`config.mk`:
```
export PLATFORM = ihp-sg13g2
export DESIGN_NAME = spawnout_queue_arbiter_flat
export DESIGN_NICKNAME = d
export VERILOG_FILES = /design/src/rtl/spawnout_queue_arbiter_if.sv /design/src/rtl/spawnout_queue_arbiter.sv /design/src/flat_wrapper.sv
export SDC_FILE = /design/constraint.sdc
export NUM_CORES = 1
export LEC_CHECK = 0
export ABC_AREA = 0
export ABC_CLOCK_PERIOD_IN_PS = 1300
export BUFFER_PORTS_ARGS = -buffer_cell sg13g2_buf_4
export CORE_AREA = 20 20 274 277
export CTS_CLUSTER_SIZE = 7
export DETAILED_ROUTE_END_ITERATION = 12
export DIE_AREA = 0 0 294 297
export GPL_TIMING_DRIVEN = 0
export MAX_ROUTING_LAYER = Metal4
export SLEW_MARGIN = 25
export SYNTH_ARGS = -nofsm -noshare
export SYNTH_HDL_FRONTEND = slang
export SYNTH_SLANG_ARGS = --single-unit
```
`constraint.sdc`:
```
create_clock -name clk -period 1.3 [get_ports clk]
set_input_delay 0.13 -clock clk [delete_from_list [all_inputs] [get_ports clk]]
set_output_delay 0.13 -clock clk [all_outputs]
set_load 0.005 [all_outputs]
```
`src/rtl/spawnout_queue_arbiter_if.sv`:
```
`default_nettype none
// ============================================================================
// Module      : spawnout_queue_arbiter_if
// Description : Bundle between the spawn writers / spawnout queue memory and
//               the spawnout queue arbiter. The arbiter connects through the
//               slave modport; writers and memory use the master modport.
// Revision    : 1.0 - initial release
// ============================================================================
interface spawnout_queue_arbiter_if #(
  parameter int NUM_REQ   = 4,
  parameter int ADDR_BITS = 32,
  parameter int DATA_BITS = 64
);
  localparam int BE_BITS = DATA_BITS / 8;

  // requester side
  logic [NUM_REQ-1:0]           req;
  logic [NUM_REQ-1:0]           done;
  logic [NUM_REQ-1:0]           gnt;
  logic [NUM_REQ*ADDR_BITS-1:0] req_addr;
  logic [NUM_REQ-1:0]           req_en;
  logic [NUM_REQ*BE_BITS-1:0]   req_we;
  logic [NUM_REQ*DATA_BITS-1:0] req_din;
  logic [NUM_REQ*DATA_BITS-1:0] req_dout;

  // shared memory port
  logic [ADDR_BITS-1:0]         spawnout_queue_addr;
  logic                         spawnout_queue_en;
  logic [BE_BITS-1:0]           spawnout_queue_we;
  logic [DATA_BITS-1:0]         spawnout_queue_din;
  logic [DATA_BITS-1:0]         spawnout_queue_dout;

  // status
  logic [2:0]                   owner;
  logic                         busy;
  logic                         wdt_err;

  modport slave (
    input  req, done, req_addr, req_en, req_we, req_din, spawnout_queue_dout,
    output gnt, req_dout, spawnout_queue_addr, spawnout_queue_en,
           spawnout_queue_we, spawnout_queue_din, owner, busy, wdt_err
  );

  modport master (
    output req, done, req_addr, req_en, req_we, req_din, spawnout_queue_dout,
    input  gnt, req_dout, spawnout_queue_addr, spawnout_queue_en,
           spawnout_queue_we, spawnout_queue_din, owner, busy, wdt_err
  );
endinterface
`default_nettype wire

```
`src/rtl/spawnout_queue_arbiter.sv`:
```
`default_nettype none
// ============================================================================
// Module      : spawnout_queue_arbiter
// Description : Round-robin arbiter sharing the single spawnout queue BRAM
//               port among NUM_REQ task-spawn writers. A grant is held for a
//               whole task-entry burst so entries never interleave, followed
//               by one turnaround cycle before the next arbitration.
//               Optional grant-hold watchdog: define SPAWNOUT_ARB_WATCHDOG_EN.
// Revision    : 1.0 - initial release
// ============================================================================
module spawnout_queue_arbiter #(
  parameter int NUM_REQ    = 4,
  parameter int ADDR_BITS  = 32,
  parameter int DATA_BITS  = 64,
  parameter int WDT_CYCLES = 1024
) (
  input  wire logic                 clk,
  input  wire logic                 rst,
  spawnout_queue_arbiter_if.slave   arb_if
);

  localparam int BE_BITS = DATA_BITS / 8;

  localparam logic [1:0] ST_IDLE    = 2'd0;
  localparam logic [1:0] ST_GRANT   = 2'd1;
  localparam logic [1:0] ST_RELEASE = 2'd2;

  localparam logic [2:0]         RR_RESET = 3'(NUM_REQ - 1);
  localparam logic [NUM_REQ-1:0] ONE_HOT0 = {{(NUM_REQ-1){1'b0}}, 1'b1};

  generate
    if (NUM_REQ < 2 || NUM_REQ > 8 || WDT_CYCLES < 1 || WDT_CYCLES > 65535) begin : g_bad_cfg
      $error("spawnout_queue_arbiter: unsupported parameter set");
    end
  endgenerate

  logic [1:0]         state_q,  state_d;
  logic [NUM_REQ-1:0] gnt_q,    gnt_d;
  logic [2:0]         owner_q,  owner_d;
  logic               busy_q,   busy_d;
  logic [2:0]         rr_ptr_q, rr_ptr_d;

`ifdef SPAWNOUT_ARB_WATCHDOG_EN
  localparam logic [15:0] WDT_LAST = 16'(WDT_CYCLES - 1);
  logic [15:0]        wdt_cnt_q, wdt_cnt_d;
  logic               wdt_err_q, wdt_err_d;
`endif

  // arbitration result
  logic               win_found;
  logic [2:0]         win_idx;
  int                 cand;

  // current owner's signals
  logic                 own_req;
  logic                 own_done;
  logic                 own_en;
  logic [BE_BITS-1:0]   own_we;
  logic [ADDR_BITS-1:0] own_addr;
  logic [DATA_BITS-1:0] own_din;

  // Round-robin search: first requester after the last winner, wrapping.
  always_comb begin
    win_found = 1'b0;
    win_idx   = 3'd0;
    cand      = 0;
    for (int k = 1; k <= NUM_REQ; k++) begin
      cand = int'(rr_ptr_q) + k;
      if (cand >= NUM_REQ) cand = cand - NUM_REQ;
      if (!win_found && arb_if.req[cand]) begin
        win_found = 1'b1;
        win_idx   = 3'(cand);
      end
    end
  end

  // Select the registered owner's request, done and port slice.
  always_comb begin
    own_req  = 1'b0;
    own_done = 1'b0;
    own_en   = 1'b0;
    own_we   = '0;
    own_addr = '0;
    own_din  = '0;
    for (int i = 0; i < NUM_REQ; i++) begin
      if (owner_q == 3'(i)) begin
        own_req  = arb_if.req[i];
        own_done = arb_if.done[i];
        own_en   = arb_if.req_en[i];
        own_we   = arb_if.req_we[i*BE_BITS +: BE_BITS];
        own_addr = arb_if.req_addr[i*ADDR_BITS +: ADDR_BITS];
        own_din  = arb_if.req_din[i*DATA_BITS +: DATA_BITS];
      end
    end
  end

  // State register: all arbiter flops, synchronous reset drops any grant.
  always_ff @(posedge clk) begin
    if (rst) begin
      state_q   <= ST_IDLE;
      gnt_q     <= '0;
      owner_q   <= 3'd0;
      busy_q    <= 1'b0;
      rr_ptr_q  <= RR_RESET;
`ifdef SPAWNOUT_ARB_WATCHDOG_EN
      wdt_cnt_q <= 16'd0;
      wdt_err_q <= 1'b0;
`endif
    end else begin
      state_q   <= state_d;
      gnt_q     <= gnt_d;
      owner_q   <= owner_d;
      busy_q    <= busy_d;
      rr_ptr_q  <= rr_ptr_d;
`ifdef SPAWNOUT_ARB_WATCHDOG_EN
      wdt_cnt_q <= wdt_cnt_d;
      wdt_err_q <= wdt_err_d;
`endif
    end
  end

  // Next-state logic: grant on arbitration, release on done/abandon/timeout.
  always_comb begin
    state_d   = state_q;
    gnt_d     = gnt_q;
    owner_d   = owner_q;
    busy_d    = busy_q;
    rr_ptr_d  = rr_ptr_q;
`ifdef SPAWNOUT_ARB_WATCHDOG_EN
    wdt_cnt_d = wdt_cnt_q;
    wdt_err_d = 1'b0;
`endif
    case (state_q)
      ST_IDLE: begin
        if (win_found) begin
          state_d   = ST_GRANT;
          gnt_d     = ONE_HOT0 << win_idx;
          owner_d   = win_idx;
          busy_d    = 1'b1;
          rr_ptr_d  = win_idx;
`ifdef SPAWNOUT_ARB_WATCHDOG_EN
          wdt_cnt_d = 16'd0;
`endif
        end
      end
      ST_GRANT: begin
`ifdef SPAWNOUT_ARB_WATCHDOG_EN
        wdt_cnt_d = wdt_cnt_q + 16'd1;
`endif
        // done or abandon wins over a coincident timeout
        if (own_done || !own_req) begin
          state_d = ST_RELEASE;
          gnt_d   = '0;
          busy_d  = 1'b0;
        end
`ifdef SPAWNOUT_ARB_WATCHDOG_EN
        else if (wdt_cnt_q == WDT_LAST) begin
          state_d   = ST_RELEASE;
          gnt_d     = '0;
          busy_d    = 1'b0;
          wdt_err_d = 1'b1;
        end
`endif
      end
      ST_RELEASE: begin
        state_d = ST_IDLE;
      end
      default: begin
        state_d = ST_IDLE;
        gnt_d   = '0;
        busy_d  = 1'b0;
      end
    endcase
  end

  // Output logic: only the registered owner reaches the memory, and only in GRANT.
  always_comb begin
    arb_if.spawnout_queue_en   = 1'b0;
    arb_if.spawnout_queue_we   = '0;
    arb_if.spawnout_queue_addr = '0;
    arb_if.spawnout_queue_din  = '0;
    if (state_q == ST_GRANT) begin
      arb_if.spawnout_queue_en   = own_en;
      arb_if.spawnout_queue_we   = own_we;
      arb_if.spawnout_queue_addr = own_addr;
      arb_if.spawnout_queue_din  = own_din;
    end
  end

  assign arb_if.gnt      = gnt_q;
  assign arb_if.owner    = owner_q;
  assign arb_if.busy     = busy_q;
  assign arb_if.req_dout = {NUM_REQ{arb_if.spawnout_queue_dout}};

`ifdef SPAWNOUT_ARB_WATCHDOG_EN
  assign arb_if.wdt_err = wdt_err_q;
`else
  assign arb_if.wdt_err = 1'b0;
`endif

endmodule
`default_nettype wire

```
`src/flat_wrapper.sv`:
```
// flat-port wrapper written by rule: the top's interface ports become plain ports
module spawnout_queue_arbiter_flat 
#(
  parameter int NUM_REQ    = 4,
  parameter int ADDR_BITS  = 32,
  parameter int DATA_BITS  = 64,
  parameter int WDT_CYCLES = 1024
)
  (clk, rst, arb_if_req, arb_if_done, arb_if_req_addr, arb_if_req_en, arb_if_req_we, arb_if_req_din, arb_if_spawnout_queue_dout, arb_if_gnt, arb_if_req_dout, arb_if_spawnout_queue_addr, arb_if_spawnout_queue_en, arb_if_spawnout_queue_we, arb_if_spawnout_queue_din, arb_if_owner, arb_if_busy, arb_if_wdt_err);
  spawnout_queue_arbiter_if #(.NUM_REQ(NUM_REQ), .ADDR_BITS(ADDR_BITS), .DATA_BITS(DATA_BITS)) arb_if_i ();
  input  wire logic clk;
  input  wire logic rst;
  input wire logic [$bits(arb_if_i.req)-1:0] arb_if_req;
  input wire logic [$bits(arb_if_i.done)-1:0] arb_if_done;
  input wire logic [$bits(arb_if_i.req_addr)-1:0] arb_if_req_addr;
  input wire logic [$bits(arb_if_i.req_en)-1:0] arb_if_req_en;
  input wire logic [$bits(arb_if_i.req_we)-1:0] arb_if_req_we;
  input wire logic [$bits(arb_if_i.req_din)-1:0] arb_if_req_din;
  input wire logic [$bits(arb_if_i.spawnout_queue_dout)-1:0] arb_if_spawnout_queue_dout;
  output wire logic [$bits(arb_if_i.gnt)-1:0] arb_if_gnt;
  output wire logic [$bits(arb_if_i.req_dout)-1:0] arb_if_req_dout;
  output wire logic [$bits(arb_if_i.spawnout_queue_addr)-1:0] arb_if_spawnout_queue_addr;
  output wire logic [$bits(arb_if_i.spawnout_queue_en)-1:0] arb_if_spawnout_queue_en;
  output wire logic [$bits(arb_if_i.spawnout_queue_we)-1:0] arb_if_spawnout_queue_we;
  output wire logic [$bits(arb_if_i.spawnout_queue_din)-1:0] arb_if_spawnout_queue_din;
  output wire logic [$bits(arb_if_i.owner)-1:0] arb_if_owner;
  output wire logic [$bits(arb_if_i.busy)-1:0] arb_if_busy;
  output wire logic [$bits(arb_if_i.wdt_err)-1:0] arb_if_wdt_err;
  assign arb_if_i.req = arb_if_req;
  assign arb_if_i.done = arb_if_done;
  assign arb_if_i.req_addr = arb_if_req_addr;
  assign arb_if_i.req_en = arb_if_req_en;
  assign arb_if_i.req_we = arb_if_req_we;
  assign arb_if_i.req_din = arb_if_req_din;
  assign arb_if_i.spawnout_queue_dout = arb_if_spawnout_queue_dout;
  assign arb_if_gnt = arb_if_i.gnt;
  assign arb_if_req_dout = arb_if_i.req_dout;
  assign arb_if_spawnout_queue_addr = arb_if_i.spawnout_queue_addr;
  assign arb_if_spawnout_queue_en = arb_if_i.spawnout_queue_en;
  assign arb_if_spawnout_queue_we = arb_if_i.spawnout_queue_we;
  assign arb_if_spawnout_queue_din = arb_if_i.spawnout_queue_din;
  assign arb_if_owner = arb_if_i.owner;
  assign arb_if_busy = arb_if_i.busy;
  assign arb_if_wdt_err = arb_if_i.wdt_err;
  spawnout_queue_arbiter #(.NUM_REQ(NUM_REQ), .ADDR_BITS(ADDR_BITS), .DATA_BITS(DATA_BITS), .WDT_CYCLES(WDT_CYCLES)) u_core (.clk(clk), .rst(rst), .arb_if(arb_if_i));
endmodule
```
==> results of run 1 <==
## registers in the layout (all words and copies together), names as in the netlist
signal	count
u_core.arb_if.owner	2
u_core.rr_ptr_q	3
u_core.arb_if.gnt	4
u_core.state_q	2
u_core.arb_if.busy	1
## through the flow
stage                     setup WS, ns  utilization  std cells
after floorplan                  0.160            -        737
after global placement          -0.289        0.293       1533
after detailed placement        -0.756        0.299       1590
after CTS                       -0.154        0.337       1610
after global routing            -0.197        0.348       1618
final                           -0.121        0.348       1618
## critical path, stage by stage (launching register included)
cell and delay [ns]:
dfrbpq_2 0.19, nor2b_2 0.12, nor2b_2 0.13, buf_8 0.09, buf_16 0.07, buf_1 0.10, buf_16 0.09, buf_16 0.07
a22oi_1 0.07, a21oi_2 0.10, buf_8 0.09
## cells in the final DEF (no fill, tap or decap), drive strengths merged, types with 3 or more instances in the layout
master,netlist,final
a22oi,210,210
inv,7,7
nor2,12,12
a221oi,4,4
nor4,3,3
o21ai,11,11
nor2b,6,6
tiehi,1,12
buf,321,1202
and2,3,3
nor3,3,3
dfrbpq,12,12
mux2,5,5
nand2b,4,4
a21oi,113,113
## routing by layer
layer,vias up,global-route usage
Metal1,4236,-
Metal2,4180,0.246
Metal3,269,0.152
Metal4,0,0.00320
Metal5,-,-
## power by group
part / switching (mW) / total [mW] / internal (mW)
registers: 0.0214 / 0.576 / 0.554
logic: 1.95 / 5.21 / 3.26
clock network: 0.0949 / 0.268 / 0.170
total: 2.06 / 6.05 / 3.99
## cells by family after synthesis
| kind of cell | after synthesis | synth area share |
|---|---|---|
| flip-flops | 12 | 0.0822 |
| buffers and inverters | 329 | 0.366 |
| other | 2 | 0.00203 |
| multiplexers | 5 | 0.0132 |
| AND/OR/NAND/NOR | 39 | 0.0507 |
| AO/OA/AOI/OAI | 339 | 0.486 |
## cell type report
type,instances,area (µm²)
tie cells,13,94.3
clock buffers,3,70.8
fillers,4158,41800
plain buffers,316,3180
flip-flops and latches,12,593
repair buffers,884,14100
inverters,7,38.1
multi-input cells,383,4250
## how the worst max path moves through the flow
stage,from,end,slack [ns]
after floorplan,u_core.arb_if.owner[1]$_SDFFE_PP0P_,u_core.arb_if.gnt[0]$_SDFFE_PP0P_,0.16
after global placement,u_core.arb_if.owner[1]$_SDFFE_PP0P_,arb_if_spawnout_queue_din[26],-0.29
after detailed placement,u_core.arb_if.owner[0]$_SDFFE_PP0P_,arb_if_spawnout_queue_din[33],-0.76
after CTS,u_core.arb_if.owner[0]$_SDFFE_PP0P_,arb_if_spawnout_queue_din[33],-0.15
after global routing,u_core.arb_if.owner[0]$_SDFFE_PP0P_,arb_if_spawnout_queue_din[53],-0.20
final,u_core.arb_if.owner[0]$_SDFFE_PP0P_,arb_if_spawnout_queue_din[54],-0.12
## what timing repair did
action,CTS,global route
setup buffers,20,13
setup endpoints to repair,111,110
pin swaps,71,82
gates resized for setup,304,65
==> impl_metrics.tcl, run 1 <==
set metrics [dict create \
    outcome "finished, violations left" \
    violations "setup timing" \
    first_global_vias 9016 \
    drc 0 \
    avgSynthCellArea_um2 9.86 \
    yosysTopAreaCellShare 0.318 \
    vias 8685 \
    start_util 0.112 \
    drv_fanout 0 \
    slew_violations 0 \
    dr.pass1.iters 4 \
    htreeDepth 1 \
    r2r-start "u_core.arb_if.owner[1]$_SDFFE_PP0P_" \
    ff2ff_path_depth 8 \
    max-vdd-ir-drop_v 0.00333 \
    tightestPinTransition_ns 0.356 \
    root_buffer "buf_8" \
    postCtsHoldBufs 0 \
    synth_top_area_cell "a22oi_1" \
    clock-sinks 12 \
    grt_usage 0.135 \
    die_area_um2 87300 \
    nets 2114 \
    synthFlopType "dfrbpq_1" \
    max_freq_mhz 704 \
    hpwl_mm 63.2 \
    r2r_slack_ns 0.08 \
    leakagePower_nw 2920 \
    cts_tree "done" \
    period_share 1.09 \
    tap-cell-count 0 \
    clkTransAtPathRegs_ns 0.03 \
    cts.path.max_buffers 2 \
    r2r_end "u_core.arb_if.gnt[0]$_SDFFE_PP0P_" \
    num_rows 67 \
    synth_area_leaders "a22oi_1, buf_1, a21oi_1" \
    viasPerCell 5.37 \
    die_h_um 297 \
    numPortBuffers 796 \
    cap_violations 0 \
    cts_made_buffers 3 \
    ys_top_cells_by_count "buf_1, a22oi_1, a21oi_1" \
    criticalPathCategory "reg -> out" \
    power_density_nw_per_um2 271 \
    ioPinCount 864 \
    diodes 0 \
    whs_path_depth 3 \
    yosysMostFrequentCell "buf_1" \
    die_w_um 294 \
    min_period_ns 1.42 \
    hold_class "in -> reg" \
    fin_ws_ns -0.121 \
    yosysWarnings 1 \
    detail-route-antenna-nets 0 \
    design_area_um2 22400 \
    wl_metal2_mm 36.3 \
    wl_metal4_mm 2.76 \
    synth-seq-area-share 0.0822 \
    placed_area_um2 19200 \
    ys_ff_latch 12 \
    final_layout_size_suffix_gt1_frac 0.608 \
    netlist-cell-type-count 30 \
    cp.required_ns 1.17 \
    end_kind "primary output" \
    synthCells 726 \
    hold_viol 0 \
    grt_overflow 0 \
    path_max_fanout 8 \
    worstHoldStart "rst" \
    syn_to_final_growth_pct 212 \
    antenna_found_initial 0 \
    drt_wl_total_mm 69.2 \
    drt_iter0_markers 602 \
    grt_start_max_net_pins 9 \
    finalSetupTns_ns -6.41 \
    fin_total_pwr_mw 6.05 \
    post_drt_wl_per_cell_um 42.8 \
    slew_headroom 0.858 \
    yosys_area_um2 7150 \
    synth_area_um2 7160 \
    core_area_um2 64200 \
    start_kind "flop" \
    rsz0062_at_grt "yes" \
    clock_latency_ns 0.13 \
    hold_slack_ns 0.187 \
    finClkSkew_ns 0.00246 \
    grt_pass1_wl_mm 91.5 \
    gp_congestion 0.823 \
    critPathArrivalTime_ns 1.29 \
    min_to "u_core.rr_ptr_q[0]$_SDFFE_PP1P_" \
    highest_layer "Metal4" \
    setup_violations 96 \
    dr_wl_metal3_mm 30.2 \
]
(Power assumes the default switching activity.)
==> inputs of run 2 (changes only) <==
Settings changed: ABC_CLOCK_PERIOD_IN_PS 1300 to 1500, PLACE_DENSITY_LB_ADDON from default to 0.12.
Clock period 1.3 ns to 1.5 ns, I/O delays scaled along.
==> run 2 against run 1 <==
  * The run now ends clean
  * Worst setup slack improved by 0.17 ns
  * Largest power group unchanged
  * Cell area fell by 5.9%
  * Largest cell class unchanged
  * Total power down 23%
==> impl_metrics.tcl, run 2 (synthesized netlist as in run 1, its figures left out) <==
set metrics [dict create \
    slew_headroom 0.849 \
    fin_total_pwr_mw 4.69 \
    htreeDepth 1 \
    finClkSkew_ns 0.00150 \
    multi_input_area_um2 4060 \
    grt_pass1_wl_mm 93.0 \
    tightestPinTransition_ns 0.379 \
    path_max_fanout 8 \
    clock-sinks 12 \
    hpwl_mm 66.8 \
    worstHoldStart "rst" \
    power_frac_comb 0.844 \
    ioPinCount 864 \
    rsz0062_at_grt "yes" \
    slew_violations 0 \
    end_kind "primary output" \
    switching_share 0.342 \
    cts.path.max_buffers 2 \
    final_layout_size_suffix_gt1_frac 0.576 \
    max_freq_mhz 688 \
    largest_reg_flops 4 \
    post_drt_wl_per_cell_um 44.5 \
    cp_slowest_cell "dfrbpq_2" \
    seq_area_um2 593 \
    clock_latency_ns 0.13 \
    syn_to_final_growth_pct 194 \
    fin_cells 1614 \
    cts_tree "done" \
    cts_made_buffers 3 \
    dr_wl_metal3_mm 35.0 \
    max_stage_delay_ns 0.20 \
    numPortBuffers 796 \
    drv_fanout 0 \
    criticalPathCategory "reg -> out" \
    leakagePower_nw 2940 \
    place_inst 1590 \
    diodes 0 \
    detail-route-antenna-nets 0 \
    grt_overflow 0 \
    die_h_um 297 \
    die_w_um 294 \
    cp.required_ns 1.35 \
    p_switching_mw 1.60 \
    design_area_um2 21000 \
    setup_violations 0 \
    viasPerCell 5.20 \
    drt_wl_total_mm 71.9 \
    cap_violations 0 \
    drt_iter0_markers 328 \
    clkPwrFrac 0.048 \
    hold_class "in -> reg" \
    outcome "complete, no violations" \
    p_int_mw 3.08 \
    antenna_found_initial 0 \
    period_share 0.969 \
    grt_usage 0.140 \
    critPathArrivalTime_ns 1.30 \
    wl_metal2_mm 35.7 \
    postCtsHoldBufs 0 \
    nets 2110 \
    dr.pass1.iters 4 \
    clkTransAtPathRegs_ns 0.03 \
    die_area_um2 87300 \
    power_density_nw_per_um2 223 \
    crit_top_cell "buf_16" \
    layout_commonest_cell "buf_4" \
    gp_congestion 0.899 \
    start_kind "flop" \
    max-vdd-ir-drop_v 0.00460 \
    vias 8391 \
    tap-cell-count 0 \
    final_cell_mix "buf_4, buf_1, a22oi_1" \
    r2r-start "u_core.arb_if.owner[0]$_SDFFE_PP0P_" \
    grt_start_max_net_pins 9 \
    worstPathCellList "nor2b_2, buf_1, nor2b_2, buf_8, buf_16, buf_16, buf_8, buf_16, a22oi_1, a21oi_1, buf_4" \
    p_seq_frac 0.107 \
    hold_viol 0 \
    num_rows 67 \
    fillers 4353 \
    first_global_vias 8890 \
    finalSetupTns_ns 0 \
    placed_area_um2 19200 \
    cp-startpoint "u_core.arb_if.owner[0]$_SDFFE_PP0P_" \
    min_period_ns 1.45 \
    root_buffer "buf_8" \
    start_util 0.112 \
    drc 0 \
    core_area_um2 64200 \
    wl_metal4_mm 1.18 \
    hold_slack_ns 0.208 \
]
==> run 2: cell count changes in the layout (fill, tap and decap cells not counted), sizes merged <==
cell	before	now
buf	1202	1198
==> run 2: final timing paths <==
kind | to | slack, ns | cells after the start
max reg2reg | u_core.arb_if.gnt[0]$_SDFFE_PP0P_ | 0.16 | 12
min | u_core.rr_ptr_q[0]$_SDFFE_PP1P_ | 0.21 | 3
min reg2reg | u_core.arb_if.busy$_SDFFE_PP0P_ | 0.32 | 2
max | arb_if_spawnout_queue_addr[12] | 0.05 | 11
==> run 2: layout make-up <==
| cell class | count | area share |
|---|---|---|
| tie cells | 13 | 0.00449 |
| plain buffers | 319 | 0.147 |
| repair buffers | 877 | 0.622 |
| multi-input cells | 383 | 0.193 |
| flip-flops and latches | 12 | 0.0282 |
| clock buffers | 3 | 0.00337 |
| inverters | 7 | 0.00181 |
==> run 2: routing by layer <==
| metal | track usage | vias to the layer above | share of wire |
|---|---|---|---|
| Metal1 | - | 4222 | - |
| Metal2 | 0.235 | 4055 | 0.50 |
| Metal3 | 0.176 | 114 | 0.49 |
| Metal4 | 0.0000486 | 0 | 0.016 |
| Metal5 | - | - | 0 |
==> run 2: critical path, delay by kind of cell (launching register included) <==
| kind | cells | cell delay, ns |
|---|---|---|
| AO/OA/AOI/OAI | 2 | 0.15 |
| buffers and inverters | 7 | 0.60 |
| flip-flops | 1 | 0.20 |
| AND/OR/NAND/NOR | 2 | 0.23 |
==> run 2: per-stage QoR <==
stage               utilization  setup WS (ns)
global route              0.328        -0.0795
floorplan                     -          0.360
global placement          0.293        -0.0675
finish                    0.328         0.0463
CTS                       0.315        -0.0189
detailed placement        0.299         -0.615
==> run 2: power groups by stage <==
| stage | clock (mW) | sequential (mW) | combinational (mW) |
|---|---|---|---|
| floorplan | 0 | 0.499 | 1.12 |
| global placement | 0 | 0.508 | 3.10 |
| detailed placement | 0 | 0.508 | 3.20 |
| CTS | 0.228 | 0.503 | 3.63 |
| global route | 0.235 | 0.506 | 4.22 |
| finish | 0.227 | 0.502 | 3.96 |
==> run 2: repair_timing <==
item	CTS	global route
setup endpoints to repair	102	95
pin swaps	10	52
setup buffers	15	14
gates resized for setup	140	77
==> inputs of run 3 (changes only) <==
Settings changed: ABC_AREA 0 to 1, CORE_AREA 20 20 274 277 to 20 20 272 275, DIE_AREA 0 0 294 297 to 0 0 292 295.
==> run 3 against run 2 <==
  * Global-route usage up 0.46 points
  * Worst setup slack better by 0.0090 ns
  * Non-clock buffer count down 9
  * Sequential share of layout area about the same
  * Sequential cell count unchanged
  * First-iteration DRC count up 27%
  * Final cell count up 8.7%
  * Register-to-register slack about the same
  * Critical path depth down 1
  * Maximum frequency up 0.63%
  * Area after synthesis up 12%
  * Utilization up 1.3 points
  * Critical endpoint is now arb_if_spawnout_queue_din[44]
==> impl_metrics.tcl, run 3 <==
set metrics [dict create \
    drt_iter0_markers 416 \
    end_kind "primary output" \
    drt_wl_total_mm 73.7 \
    ys_top_cells_by_count "buf_1, a21oi_1, a22oi_1, nor2b_1, nand2_1" \
    grt_usage 0.145 \
    start_util 0.128 \
    drc 0 \
    fillers 4270 \
    clkPwrFrac 0.034 \
    wl_metal4_mm 1.30 \
    first_global_vias 9155 \
    core_area_um2 62700 \
    numPortBuffers 798 \
    synth_top_area_cell "buf_1" \
    wl_metal2_mm 38.7 \
    p_switching_mw 2.83 \
    antenna_found_initial 0 \
    synthFlopType "dfrbpq_1" \
    htreeDepth 1 \
    p_int_mw 3.89 \
    max_freq_mhz 692 \
    yosysWarnings 1 \
    power_density_nw_per_um2 314 \
    root_buffer "buf_8" \
    setup_violations 0 \
    place_inst 1738 \
    grt_start_max_net_pins 9 \
    tap-cell-count 0 \
    synthCells 872 \
    yosysTopAreaCellShare 0.280 \
    detail-route-antenna-nets 0 \
    hpwl_mm 68.3 \
    critPathArrivalTime_ns 1.29 \
    clkTransAtPathRegs_ns 0.03 \
    hold_viol 0 \
    num_rows 66 \
    slew_violations 0 \
    dr.pass1.iters 4 \
    netlist-cell-type-count 25 \
    viasPerCell 5.17 \
    synth_area_um2 8010 \
    nets 2251 \
    leakagePower_nw 2800 \
    path_max_fanout 8 \
    vias 9066 \
    grt_pass1_wl_mm 93.4 \
    tightestPinTransition_ns 0.287 \
    avgSynthCellArea_um2 9.19 \
    gp_congestion 0.869 \
    criticalPathCategory "reg -> out" \
    synth_area_leaders "buf_1, a21oi_1, a22oi_1" \
    post_drt_wl_per_cell_um 42.0 \
    cts.path.max_buffers 2 \
    switching_share 0.421 \
    clock-sinks 12 \
    finClkSkew_ns 0.000382 \
    dr_wl_metal3_mm 33.6 \
    min_period_ns 1.44 \
    syn_to_final_growth_pct 167 \
    die_w_um 292 \
    largest_reg_flops 4 \
    yosysMostFrequentCell "buf_1" \
    clock_latency_ns 0.13 \
    drv_fanout 0 \
    max-vdd-ir-drop_v 0.00672 \
    ys_ff_latch 12 \
    outcome "complete, no violations" \
    cts_tree "done" \
    fin_total_pwr_mw 6.72 \
    final_cell_mix "buf_4, buf_1, a21oi_1" \
    ioPinCount 864 \
    cap_violations 0 \
    hold_class "in -> reg" \
    final_layout_size_suffix_gt1_frac 0.550 \
    multi_input_area_um2 5090 \
    diodes 0 \
    power_frac_comb 0.876 \
    layout_commonest_cell "buf_4" \
    start_kind "flop" \
    p_seq_frac 0.090 \
    synth-seq-area-share 0.0734 \
    die_h_um 295 \
    cts_made_buffers 3 \
    fin_cells 1755 \
    seq_area_um2 595 \
    die_area_um2 86100 \
    grt_overflow 0 \
    period_share 0.963 \
    slew_headroom 0.886 \
    cp.required_ns 1.35 \
    highest_layer "Metal4" \
]
[run 3: cell types whose count changed after synthesis, moves of 22 or more]
| cell | before | now |
|---|---|---|
| buf_2 | 30 | 8 |
| a21oi_1 | 113 | 219 |
| nand2_1 | 2 | 30 |
| buf_1 | 278 | 309 |
| nor2b_1 | 6 | 106 |
| a22oi_1 | 210 | 106 |
[run 3: power groups by stage]
stage,Sequential [mW],Combinational (mW),Clock [mW]
final,0.607,5.89,0.228
after global routing,0.615,6.36,0.246
after CTS,0.608,5.51,0.237
after detailed placement,0.610,5.13,0
after global placement,0.611,4.91,0
after floorplan,0.600,1.99,0
[run 3: path summary, 6_finish.rpt]
check                                            from                                end  slack (ns)  cells past startpoint
setup / recovery  u_core.arb_if.owner[1]$_SDFFE_PP0P_      arb_if_spawnout_queue_din[44]        0.06                     10
hold / removal                                    rst    u_core.rr_ptr_q[0]$_SDFFE_PP1P_        0.22                      3
setup reg to reg      u_core.rr_ptr_q[0]$_SDFFE_PP1P_  u_core.arb_if.gnt[2]$_SDFFE_PP0P_        0.15                     12
hold reg to reg     u_core.arb_if.gnt[3]$_SDFFE_PP0P_  u_core.arb_if.gnt[3]$_SDFFE_PP0P_        0.31                      2
[run 3: cell families after synthesis]
group | after synthesis | share of synthesized area
compound gates | 330 | 0.399
flops | 12 | 0.0734
xor+xnor | 1 | 0.00181
buf+inv | 338 | 0.310
simple gates | 189 | 0.213
other cells | 2 | 0.00181
[run 3: routing by layer]
layer	up-vias	global-route usage
Metal4	0	0.000253
Metal5	-	-
Metal2	4389	0.253
Metal3	166	0.173
Metal1	4511	-
[run 3: worst max-delay path, stage by stage (launching register included)]
cell and delay [ns]:
dfrbpq_2 0.21, inv_1 0.05, nor3_2 0.11, buf_8 0.11, buf_4 0.10, buf_8 0.09
buf_4 0.11, buf_8 0.08, a22oi_1 0.07, a21oi_1 0.10, buf_4 0.12
[run 3: repair_timing]
| item | CTS | global route |
|---|---|---|
| setup buffers | 8 | 6 |
| endpoints found under the hold margin | 0 | 0 |
| pin swaps | 4 | 24 |
| gates resized for setup | 108 | 104 |
| endpoints found under the setup margin | 100 | 90 |
| hold buffers | 0 | 0 |
[run 3: metrics by stage]
stage	hold WS, ns	cell area [µm²]	util	TNS (ns)	setup slack, ns
finish	0.219	21400	0.341	0	0.0553
global route	0.231	21400	0.341	-0.0735	-0.0102
CTS	0.217	20700	0.330	0	0.00211
detailed placement	0.297	20100	0.320	-13.19	-0.366
global placement	0.306	19700	0.314	-3.71	-0.263
floorplan	0.257	8090	-	0	0.395
[run 3: layout make-up]
type,instances,share of cell area
flip-flops and latches,12,0.0278
plain buffers,318,0.124
repair buffers,869,0.597
tie cells,13,0.00441
multi-input cells,520,0.238
clock buffers,3,0.00331
inverters,20,0.00610
